<file path="config.mk">
export PLATFORM = ihp-sg13g2
export DESIGN_NAME = lfsr_encrypter
export DESIGN_NICKNAME = d
export VERILOG_FILES = /design/src/rtl/lfsr_encrypter.sv
export SDC_FILE = /design/constraint.sdc
export NUM_CORES = 1
export LEC_CHECK = 0
export ABC_AREA = 0
export BUFFER_PORTS_ARGS = -buffer_cell sg13g2_buf_2
export CAP_MARGIN = 20
export CORE_MARGIN = 24
export CORE_UTILIZATION = 50
export CTS_CLUSTER_SIZE = 6
export DETAILED_ROUTE_END_ITERATION = 8
export GPL_ROUTABILITY_DRIVEN = 1
export PLACE_DENSITY_LB_ADDON = 0.12
export REMOVE_ABC_BUFFERS = 1
export SLEW_MARGIN = 20
export SYNTH_ARGS = -nofsm -noshare
export SYNTH_HDL_FRONTEND = slang
export SYNTH_SLANG_ARGS = --single-unit
</file>
<file path="constraint.sdc">
create_clock -name clk -period 2 [get_ports clk]
set_clock_uncertainty 0.2 [all_clocks]
set_input_delay 0.1 -clock clk [delete_from_list [all_inputs] [get_ports clk]]
set_output_delay 0.1 -clock clk [all_outputs]
set_load 0.005 [all_outputs]
</file>
<file path="src/rtl/lfsr_encrypter.sv">
// LFSR stream encrypter: reads plaintext, prepends an underscore preamble,
// XORs a 6-bit keystream and writes a 64-byte ciphertext block.
module lfsr_encrypter #(
  parameter int OUT_BASE = 64,
  parameter int NBYTES   = 64,
  parameter int PRE_MIN  = 7,
  parameter int PRE_MAX  = 12
) (
  input  logic       clk,
  input  logic       init_n,
  input  logic       start,
  input  logic [2:0] pat_sel,
  input  logic [5:0] seed,
  input  logic [3:0] pre_len,
  output logic [7:0] raddr,
  input  logic [7:0] data_out,
  output logic       wr_en,
  output logic [7:0] waddr,
  output logic [7:0] data_in,
  output logic       busy,
  output logic       done
);

  typedef enum logic [1:0] {
    IDLE, LOAD, RUN, DONE
  } state_t;

  localparam logic [7:0] BASE  = 8'(OUT_BASE);
  localparam logic [6:0] KLAST = 7'(NBYTES - 1);
  localparam logic [3:0] PMIN  = 4'(PRE_MIN);
  localparam logic [3:0] PMAX  = 4'(PRE_MAX);
  localparam logic [7:0] UNDER = 8'h5F;

  state_t     state_q, state_d;
  logic [6:0] k_q, k_d;
  logic [5:0] lfsr_q, lfsr_d;
  logic [2:0] pat_q, pat_d;
  logic [5:0] seed_q, seed_d;
  logic [3:0] plen_q, plen_d;

  logic [5:0] taps;
  logic [3:0] plen_clamp;
  logic [7:0] k8;
  logic [7:0] pre8;
  logic       in_pre;
  logic [7:0] plain;

  always_comb begin
    unique case (pat_q)
      3'd0:    taps = 6'h21;
      3'd1:    taps = 6'h2D;
      3'd2:    taps = 6'h30;
      3'd3:    taps = 6'h33;
      3'd4:    taps = 6'h36;
      3'd5:    taps = 6'h39;
      default: taps = 6'h21;
    endcase
  end

  always_comb begin
    if (pre_len < PMIN)
      plen_clamp = PMIN;
    else if (pre_len > PMAX)
      plen_clamp = PMAX;
    else
      plen_clamp = pre_len;
  end

  assign k8     = {1'b0, k_q};
  assign pre8   = {4'b0000, plen_q};
  assign in_pre = (k8 < pre8);
  assign plain  = in_pre ? UNDER : data_out;

  always_comb begin
    state_d = state_q;
    k_d     = k_q;
    lfsr_d  = lfsr_q;
    pat_d   = pat_q;
    seed_d  = seed_q;
    plen_d  = plen_q;
    raddr   = 8'h00;
    wr_en   = 1'b0;
    waddr   = 8'h00;
    data_in = 8'h00;
    busy    = 1'b0;
    done    = 1'b0;
    unique case (state_q)
      IDLE: begin
        if (start) begin
          state_d = LOAD;
          pat_d   = (pat_sel > 3'd5) ? 3'd0 : pat_sel;
          // an all-zero seed would lock the LFSR at zero
          seed_d  = (seed == 6'd0) ? 6'h01 : seed;
          plen_d  = plen_clamp;
        end
      end
      LOAD: begin
        busy    = 1'b1;
        lfsr_d  = seed_q;
        k_d     = 7'd0;
        state_d = RUN;
      end
      RUN: begin
        busy    = 1'b1;
        wr_en   = 1'b1;
        waddr   = BASE + k8;
        data_in = plain ^ {2'b00, lfsr_q};
        raddr   = in_pre ? 8'h00 : (k8 - pre8);
        lfsr_d  = {lfsr_q[4:0], ^(lfsr_q & taps)};
        k_d     = k_q + 7'd1;
        if (k_q == KLAST)
          state_d = DONE;
      end
      DONE: begin
        done    = 1'b1;
        state_d = IDLE;
      end
      default: state_d = IDLE;
    endcase
  end

  always_ff @(posedge clk or negedge init_n) begin
    if (!init_n) begin
      state_q <= IDLE;
      k_q     <= 7'd0;
      lfsr_q  <= 6'd0;
      pat_q   <= 3'd0;
      seed_q  <= 6'd0;
      plen_q  <= 4'd0;
    end else begin
      state_q <= state_d;
      k_q     <= k_d;
      lfsr_q  <= lfsr_d;
      pat_q   <= pat_d;
      seed_q  <= seed_d;
      plen_q  <= plen_d;
    end
  end

endmodule

</file>
# Yosys cells after proc, flatten, opt, wreduce, memory -nomap -nowiden
# Cells that the tools add are included.
# word_totals
regBits	28
latchBits	0
ramBits	0
mem_bits_ro	0
inputBits	24
out_inout_bits	27
word_cells	51
mem_count	0
# op_classes
addsub	3
mul	0
div_mod_pow	0
order_cmp	4
n_eq_ne	11
shifts	0
muxes	18
n_bitwise	2
reduce_logical	7
# op_table
op	n
$mux 8	5
$pmux 5 s5	1
$pmux 7 s2	1
$pmux 6 s2	1
$add 7x7->8 const A	1
$mux 4	2
$pmux 2 s4	1
$sub 7x4->8	1
$xor 8x6->8	1
$add 7x1->7 const B	1
$eq 7x6->1 const B	1
$lt 7x4->1	1
$and 6x6->6	1
$eq 3x2->1 const B	2
$eq 3x3->1 const B	2
$logic_not 6->1	1
$mux 6	1
$reduce_xor 6->1	1
$eq 2x2->1 const B	2
$gt 4x4->1 const B	1
$lt 4x3->1 const B	1
$mux 2	2
$ne 2x2->1 const B	2
$reduce_and 2->1	2
other kinds (8)	10

# Depth between registers and ports, before layout
# Gate-level depths: netlist of the first run.
# logic_depth
ltp_word	5
mapped_depth	8
depth_no_buf	6

# Worst setup path after synthesis of the first run
# No wires, ideal clock.
# synth_timing
path_type	register to output
start	register k_q[1]
end	output data_in[5]
arrival_time_ns	1.065
required_ns	1.700
slack_ns	0.635
path_stages_with_launch	9
n_path_buf	2
path_cell_list	dfrbpq_1 -> buf_16 -> nand2b_1 -> a221oi_1 -> o21ai_1 -> a21o_1 -> buf_8 -> a21o_1 -> a21oi_2
# synth_via
elab_chain_cells	4
# synth_rtl
item	line	rtl
from (decl)	35	logic [6:0] k_q, k_d;
from (signal assigned)	132	k_q <= k_d;
$lt 7x4->1	71	assign in_pre = (k8 < pre8);
$mux 8	72	assign plain = in_pre ? UNDER : data_out;
$xor 8x6->8	107	data_in = plain ^ {2'b00, lfsr_q};
$mux 8	87	unique case (state_q)
to (decl)	19	output logic [7:0] data_in,
# Every way passes these cells.

# Final worst setup path of the first run
# layout_timing
start	register k_q[0]
end	output data_in[4]
# Same word-level chain as after synthesis.

==> metrics.txt, run 1 <==
Yosys reg bits=28; worst skew pair latency=200 ps; fillcell total=354; Sequential Area=between 1000 and 1500 sq um; Synth area leaders=dfrbpq_1, o21ai_1, a21oi_1, nand2_1, mux2_1; first-pass GRT wire length=11700 microns; CTS tree=built; crit-path max FO=6; max-fanout violation count=0; Unique masters post-synth=28; minimum clock period=1850 ps; die height=131 microns; clock buffer depth=2; Die Wd=131 microns; pwr/cell area=239 nW/um^2; Worst slew margin=about 87%; CTS resizes=0; synth cell count leaders=o21ai_1, dfrbpq_1, nand2_1; Vias=1810; Metal2 wire length=roughly 4200 microns; final hold slack=just under 100 ps; Synth area leader=dfrbpq_1; CP arrival=1550 ps; Post-Route WL=around 7500 microns; die area=17100 sq um; kind of start point of the critical path=flop; DRT iter0 DRCs=142; Post-DP HPWL=approximately 5800 microns; final setup TNS=0 ps; GR Overflow Total=0; tapcell count=0; crit path cell chain=nand2b_1 -> a221oi_1 -> o21ai_1 -> a21oi_1 -> o21ai_1 -> a21oi_1 -> buf_2; nets@finish=350; antenna-violating nets left=0; Post-Syn Area=3410 sq um; Largest stage delay, worst path=between 300 and 400 ps; Mapped Cells=242; VDD IR-drop max=0.00220 V; gr usage total=under 10%; Tcrit/Tclk final=92.4%; FP Rows=21; initial antenna violation count=0; floorplan core area=6550 sq um; htree depth=2; overall power=slightly above 1000 uW; WL Metal3=3210 microns; most common cell in the synthesized netlist=o21ai_1; DRC=0; LEAKAGE=0.166 uW; # IOs=51; Final Hold Violating Endpoints=0; CP endpoint kind=output pin; largest net degree at the start of global routing=9; n_diodes=0; share of cells above drive strength 1=17.3%; WL per Instance=23.2 microns; Yosys warning total=1; CTS Sinks=28; Metal4 WL=between 100 and 150 microns; IO Port Bufs=49; Hold Crit Class=reg -> reg; clock root buffer master=buf_4; WS Path Type=reg -> out; Max-cap violations=0; DR vias/cell=between 5 and 6; status=finished clean; fin util=65.0%; Least-Margin Pin Slew=335 ps; RSZ-0062 raised after global routing=no; slowest cell on the critical path=a21oi_1; Seq/Total Area, Yosys=40.2%; syn avg cell area=14.1 sq um; First-pass DRT Iterations=4; Layout area overhead=24.8%; Yosys top cell area share=approximately two fifths; Starting Density=roughly 52%; CP required=1700 ps; routability cong.=between 0.5 and 0.6; Clk pin slew, worst setup/hold paths=~50 ps; main flop type after synthesis=dfrbpq_1; fin. max-slew vios=0; f_max=541 MHz; CTS Buf Count=5; multi-input logic area=1780 sq um; # setup viols final=0; vias in the first global route=roughly 1800
==> worst paths after layout <==
check                                       start  cells past startpoint                     to  slack (ps)
min in group asynchronous                  init_n                      2     k_q[1]$_DFFE_PN0P_         270
hold / removal              seed_q[4]$_DFFE_PN0P_                      2  seed_q[4]$_DFFE_PN0P_         100
setup reg to reg           state_q[0]$_DFFE_PN0P_                      8  plen_q[2]$_DFFE_PN0P_         290
max in group asynchronous                  init_n                      4  lfsr_q[2]$_DFFE_PN0P_         820
setup / recovery               k_q[0]$_DFFE_PN0P_                      7             data_in[4]         150
hold reg to reg             seed_q[4]$_DFFE_PN0P_                      2  seed_q[4]$_DFFE_PN0P_         100
==> cell type report <==
class | instances | area share [%]
Clock buffer | 5 | 1.70
Inverter | 21 | 2.68
Multi-Input combinational cell | 180 | 41.8
Sequential cell | 28 | 32.2
Tie cell | 1 | 0.170
Timing Repair Buffer | 89 | 21.5
==> what timing repair did <==
item                       4_1_cts  5_1_grt
hold endpoints to repair        17        0
setup buffers                    0        2
setup endpoints to repair        0        1
hold buffers                    19        0
==> placed cells by master (no fill, tap or decap), types with 11 or more instances in the layout <==
master,Yosys,final
dfrbpq_1,28,28
nor2_1,18,18
inv_1,21,21
a21oi_1,26,26
nand2_1,28,28
o21ai_1,31,31
nand2b_1,11,11
buf_2,0,49
buf_1,10,20
dlygate4sd3_1,0,19
nand3_1,11,11
==> flip-flops by register name (all words and copies together) (netlist names) <==
signal	cells
k_q	7
lfsr_q	6
pat_q	3
plen_q	4
seed_q	6
state_q	2
==> critical path: cells and delay by family, from the launching register on <==
kind,cells,cell delay (ps)
AOI/OAI and AO/OA,5,860
DFF,1,210
and+or+nand+nor,1,160
buffers and inverters,1,110
==> metal layers <==
metal | vias to the layer above | share of wire [%] | track usage [%]
Metal1 | 1005 | - | -
Metal2 | 776 | 56 | 15.1
Metal3 | 29 | 43 | 9.53
Metal4 | 0 | 1.6 | 0
Metal5 | - | 0 | 0
==> power breakdown <==
part / switching (uW) / internal (uW)
sequential: 0 / 742
combinational: 24.3 / 42.7
clock: 114 / 92.6
==> per-stage QoR <==
stage          area (sq um)  instances  setup slack (ps)
3_5_place_dp           3860        298               386
5_1_grt                4260        324              16.6
6_report               4260        324               153
4_1_cts                4240        322               161
3_3_place_gp           3860        298               448
2_1_floorplan          3270        230               307
==> cell families (layout without fill, tap and decap cells) <==
| logic type | after synthesis | count (layout) | synth area share, % |
|---|---|---|---|
| xor gates and xnor gates | 10 | 10 | 4.25 |
| muxes | 10 | 10 | 5.31 |
| AOI/OAI and AO/OA | 67 | 67 | 19.1 |
| other | 1 | 1 | 0.213 |
| buffers and inverters | 33 | 115 | 7.49 |
| DFF | 28 | 28 | 40.2 |
| and+or+nand+nor | 93 | 93 | 23.5 |
Note: power is estimated with default switching activity, not from simulation.
==> run 2, diff against run 1 <==
- ABC_AREA: 0 -> 1
==> run 2 against run 1 <==
Net effect: the run now ends with negative hold slack unresolved; flip-flop and latch count is the same; clock-buffer cell count did not move; cell area fell by 4.9%; core utilization rose by 2.7 points; power is 140% higher; synthesized area shrank 7.4%; synthesized cell count shrank 1.7%; via count shrank 10%; sequential share of layout area is 1.7 points higher; global-route usage down 0.59 points; register-to-register slack better by 70 ps; sequential power grew 62%; critical endpoint unchanged.
==> metrics.txt, run 2 <==
synth cell count leaders=inv_1, nand2_1, dfrbpq_1; Post-Syn Area=3160 sq um; clock buffer depth=2; VDD IR-drop max=0.00568 V; DR vias/cell=5.11; Unique masters post-synth=26; max reg flops=7; max-fanout violation count=0; share of cells above drive strength 1=23.2%; initial antenna violation count=0; fin cells=~320; Die Wd=~130 microns; crit-path max FO=8; most common cell in the synthesized netlist=inv_1; die area=16300 sq um; # IOs=between 50 and 60; minimum clock period=1800 ps; DRT iter0 DRCs=54; CP Buf/Inv Count=4; LEAKAGE=0.145 uW; CP required=roughly 1700 ps; Post-DP HPWL=5090 microns; nets@finish=345; pwr/cell area=608 nW/um^2; first-pass GRT wire length=9950 microns; gr usage total=5.42%; Seq/Total Area, Yosys=~43%; f_max=557 MHz; WL per Instance=19.7 microns; tapcell count=0; syn avg cell area=roughly 13 sq um; crit path cell chain=inv_4 -> nand2_2 -> a21oi_2 -> nor2b_2 -> nor2b_2 -> nor2b_2 -> nor3_2 -> nand3_1 -> buf_4 -> buf_1 -> nand2_1 -> nand2_1 -> nand2_1 -> nor2b_1 -> buf_2; overall power=2460 uW; Synth area leaders=dfrbpq_1, nand2_1, inv_1, o21ai_1, nor2_1; First-pass DRT Iterations=4; slowest cell on the critical path=dfrbpq_1; routability cong.=between 0.5 and 0.6; final hold slack=-2.34 ps; CTS Buf Count=5; Post-Route WL=6280 microns; # setup viols final=0; WS Path Type=reg -> out; Synth area leader=dfrbpq_1; commonest non-fill, non-tap cell in the layout=buf_2; GR Overflow Total=0; placed cells=290; biggest regs=k_q x7, lfsr_q x6, seed_q x6; vias in the first global route=1700; htree depth=2; Yosys warning total=1; status=complete, but fails checks; main flop type after synthesis=dfrbpq_1; die height=128 microns; Yosys reg bits=28; Layout area overhead=28.1%; final setup TNS=0 ps; CTS Sinks=28; Mapped Cells=238; violated checks=negative hold slack; Starting Density=52.8%; kind of start point of the critical path=flop; n_diodes=0; FP Rows=20; Final Hold Violating Endpoints=1; Largest stage delay, worst path=220 ps; fillcell total=318; Max-cap violations=0; Clk pin slew, worst setup/hold paths=~50 ps; antenna-violating nets left=0; family with the most delay on the worst path=simple AND/OR/NAND/NOR gates; Hold Crit Class=in -> reg; Worst slew margin=89.2%; clock root buffer master=buf_4; CP endpoint kind=output pin; Least-Margin Pin Slew=between 200 and 300 ps; most flop-heavy register=k_q; DRC=0; floorplan core area=5990 sq um; Yosys top cell area share=43.4%; CTS tree=built; fin. max-slew vios=0; largest net degree at the start of global routing=9; Tcrit/Tclk final=89.8%; most frequent cells in the layout=buf_2, inv_1, nand2_1; worst skew pair latency=190 ps; CP arrival=~1500 ps; RSZ-0062 raised after global routing=no; IO Port Bufs=49; Vias=between 1500 and 2000
[run 2: path summary, 6_finish.rpt]
check	cells past startpoint	from	to	slack [ps]
min	4	pre_len[3]	plen_q[2]$_DFFE_PN0P_	-2
max in group asynchronous	4	init_n	pat_q[0]$_DFFE_PN0P_	840
min in group asynchronous	2	init_n	k_q[1]$_DFFE_PN0P_	290
max	15	k_q[0]$_DFFE_PN0P_	data_in[4]	200
min reg2reg	2	seed_q[4]$_DFFE_PN0P_	seed_q[4]$_DFFE_PN0P_	90
max reg2reg	7	state_q[0]$_DFFE_PN0P_	plen_q[0]$_DFFE_PN0P_	360
[run 2: stage by stage]
| stage | hold slack, ps | instance area, sq um | setup WS [ps] | util, % |
|---|---|---|---|---|
| after floorplan | -2.99 | 3100 | 351 | - |
| after global placement | 75.6 | 3620 | 358 | 60.4 |
| after detailed placement | 74.8 | 3620 | 290 | 60.4 |
| after CTS | 0.0435 | 4020 | 71.0 | 67.1 |
| after global routing | 4.68 | 4050 | 45.9 | 67.7 |
| final | -2.34 | 4050 | 204 | 67.7 |
[run 2: cell type report]
type                       count  area (sq um)  area share (%)
clock buffer                   5          72.6            1.79
inverter                      44           250            6.18
multi-input combinational    159          1480            36.4
sequential                    28          1370            33.9
tie                            1          7.26           0.179
timing repair buffer          82           875            21.6
[run 2: logic make-up (layout without fill, tap and decap cells)]
group	count (synthesis)	in the layout	share of synthesized area (%)
buffers and inverters	50	131	9.75
AOI/OAI and AO/OA	41	41	12.7
other	1	1	0.230
muxes	3	3	1.72
DFF	28	28	43.4
and+or+nand+nor	108	108	29.0
xor gates and xnor gates	7	7	3.21
[run 2: repair_timing]
| action | CTS | global route |
|---|---|---|
| hold buffers | 20 | 0 |
| resized for setup | 0 | 0 |
| setup endpoints to repair | 0 | 4 |
| endpoints found under the hold margin | 18 | 0 |
| setup buffers | 0 | 4 |
[run 2: layer usage]
metal / routed length, microns / GRT usage, % / vias up
Metal4: 42 / 0 / 0
Metal5: 0 / 0 / -
Metal3: 2680 / 8.67 / 12
Metal2: 3560 / 13.6 / 680
Metal1: - / - / 937
[run 2: where the power goes]
part           switching, uW  internal [uW]
clock                    105           92.4
combinational            577            490
sequential               120           1080
total                    802           1660
[run 2: worst min-delay path, delay by kind of cell]
family          cells  cell delay, ps
compound gates      1              60
buf+inv             2             140
simple gates        1              50
==> run 3, diff against run 2 <==
- ABC_AREA: 1 -> unset
- CELL_PAD_IN_SITES_DETAIL_PLACEMENT: unset -> 1
- CELL_PAD_IN_SITES_GLOBAL_PLACEMENT: unset -> 1
- CORE_UTILIZATION: 50 -> 45
==> run 3 against run 2 <==
Net effect: the flow now finishes without violations; sequential share of layout area fell by 1.5 points; largest cell class unchanged; power fell by 59%; highest routed layer unchanged; first-iteration DRC count rose by 120%.
==> metrics.txt, run 3 (synthesized netlist as in run 1, its figures left out) <==
crit-path max FO=7; Metal4 GRT Util=0%; LEAKAGE=between 0.15 and 0.2 uW; vias in the first global route=between 1500 and 2000; DR vias/cell=5.73; commonest non-fill, non-tap cell in the layout=buf_2; WL per Instance=25.2 microns; reg2reg end=plen_q[2]$_DFFE_PN0P_; DRC=0; Final WS setup=207 ps; CTS tree=built; nets@finish=between 300 and 400; Worst Hold End=seed_q[4]$_DFFE_PN0P_; pwr/cell area=241 nW/um^2; worst hold stages=2; IO Port Bufs=49; final setup TNS=0 ps; minimum clock period=1790 ps; WS Path Type=reg -> out; CTS Sinks=28; most frequent cells in the layout=buf_2, o21ai_1, nand2_1, dfrbpq_1, a21oi_1; tapcell count=0; worst skew pair latency=roughly 200 ps; depth of the worst register-to-register path=6; Reg2Reg Launch Point=state_q[1]$_DFFE_PN0P_; overall power=just over 1000 uW; biggest regs=k_q x7, lfsr_q x6, seed_q x6; die height=~140 microns; Worst slew margin=slightly below 90%; kind of start point of the critical path=flop; largest net degree at the start of global routing=9; Tcrit/Tclk final=between 80% and 90%; # IOs=51; fin util=58.7%; DRT iter0 DRCs=117; GR Overflow Total=0; Starting Density=47.3%; Layout area overhead=24.2%; GR Util Metal3=9.81%; Clk pin slew, worst setup/hold paths=about 50 ps; initial antenna violation count=0; post-CTS setup buffers=0; Vias=around 1800; grt Metal2 use=15.6%; Max-cap violations=0; share of cells above drive strength 1=17.4%; CP arrival=1490 ps; FP Rows=22; Die Wd=~140 microns; clock root buffer master=buf_4; die area=18300 sq um; RSZ-0062 raised after global routing=no; antenna-violating nets left=0; most flop-heavy register=k_q; Post-Route WL=roughly 8100 microns; CP endpoint kind=output pin; fin. max-slew vios=0; VDD IR-drop max=0.00218 V; Post-DP HPWL=6470 microns; First-pass DRT Iterations=4; Worst Hold Launch=seed_q[4]$_DFFE_PN0P_; gr usage total=a little over 6%; CTS Buf Count=5; max reg flops=7; htree depth=2; max-fanout violation count=0; f_max=558 MHz; R2R setup slack=260 ps; Place WS=359 ps; first-pass GRT wire length=12700 microns; CP required=1700 ps; # setup viols final=0; n_diodes=0; Least-Margin Pin Slew=332 ps; Final Hold Violating Endpoints=0; floorplan core area=between 7000 and 8000 sq um; Hold Crit Class=reg -> reg; routability cong.=0.504; Most Crowded Layer GR=Metal2; status=finished clean; clock buffer depth=2
==> run 3: changes by cell type in the layout (fill, tap and decap cells not counted), moves of 7 or more <==
cell	before	now
mux2_1	3	10
and2_1	0	7
o21ai_1	19	31
buf_1	11	19
nand2b_1	2	11
inv_1	42	21
a22oi_1	8	1
a21oi_1	11	26
nand2_2	7	0
nand2_1	39	28
==> run 3: critical path, cell delays in order (launching register included) <==
cell,delay (ps)
dfrbpq_1,230
nand2b_1,140
a221oi_1,110
o21ai_1,200
a21o_2,210
buf_1,130
nand3b_1,100
a21oi_1,100
buf_2,100
==> run 3: metal layers <==
| layer | part of all wire, % | vias to the layer above | wire [microns] |
|---|---|---|---|
| Metal5 | 0 | - | 0 |
| Metal4 | 0.54 | 0 | 44 |
| Metal3 | 44 | 13 | 3590 |
| Metal2 | 55 | 827 | 4480 |
| Metal1 | - | 1005 | - |
==> run 3: worst max path at each step <==
| stage | startpoint | endpoint | slack [ps] | cells past startpoint |
|---|---|---|---|---|
| 2_1_floorplan | state_q[0]$_DFFE_PN0P_ | plen_q[0]$_DFFE_PN0P_ | 310 | 4 |
| 3_3_place_gp | k_q[0]$_DFFE_PN0P_ | data_in[0] | 430 | 8 |
| 4_1_cts | k_q[0]$_DFFE_PN0P_ | data_in[2] | 140 | 8 |
| 5_1_grt | k_q[0]$_DFFE_PN0P_ | data_in[1] | 10 | 8 |
| 6_report | k_q[0]$_DFFE_PN0P_ | data_in[0] | 210 | 8 |
| 3_5_place_dp | k_q[0]$_DFFE_PN0P_ | data_in[2] | 360 | 8 |
==> run 3: area by class of cell <==
cell class | count | area [sq um]
repair buffers | 87 | 893
clock buffers | 5 | 72.6
fillers | 515 | 2980
tie cells | 1 | 7.26
flip-flops and latches | 28 | 1370
multi-input cells | 180 | 1780
inverters | 21 | 114
==> run 3: timing repair <==
item | in CTS | in global routing
hold buffers | 19 | 0
hold endpoints to repair | 20 | 0
gates resized for setup | 0 | 1
endpoints found under the setup margin | 0 | 3
==> run 3: report_power, final <==
group	internal [uW]	switching (uW)	total, uW
combinational	42.4	24.3	66.8
clock	92.8	118	211
sequential	742	0	742
total	877	143	1020
==> run 3: through the flow <==
stage	hold slack, ps	cell area [sq um]	cells
after floorplan	-2.99	3270	230
final	107	4240	322
after global routing	133	4240	322
after global placement	76.1	3860	298
after detailed placement	81.1	3860	298
after CTS	105	4240	322
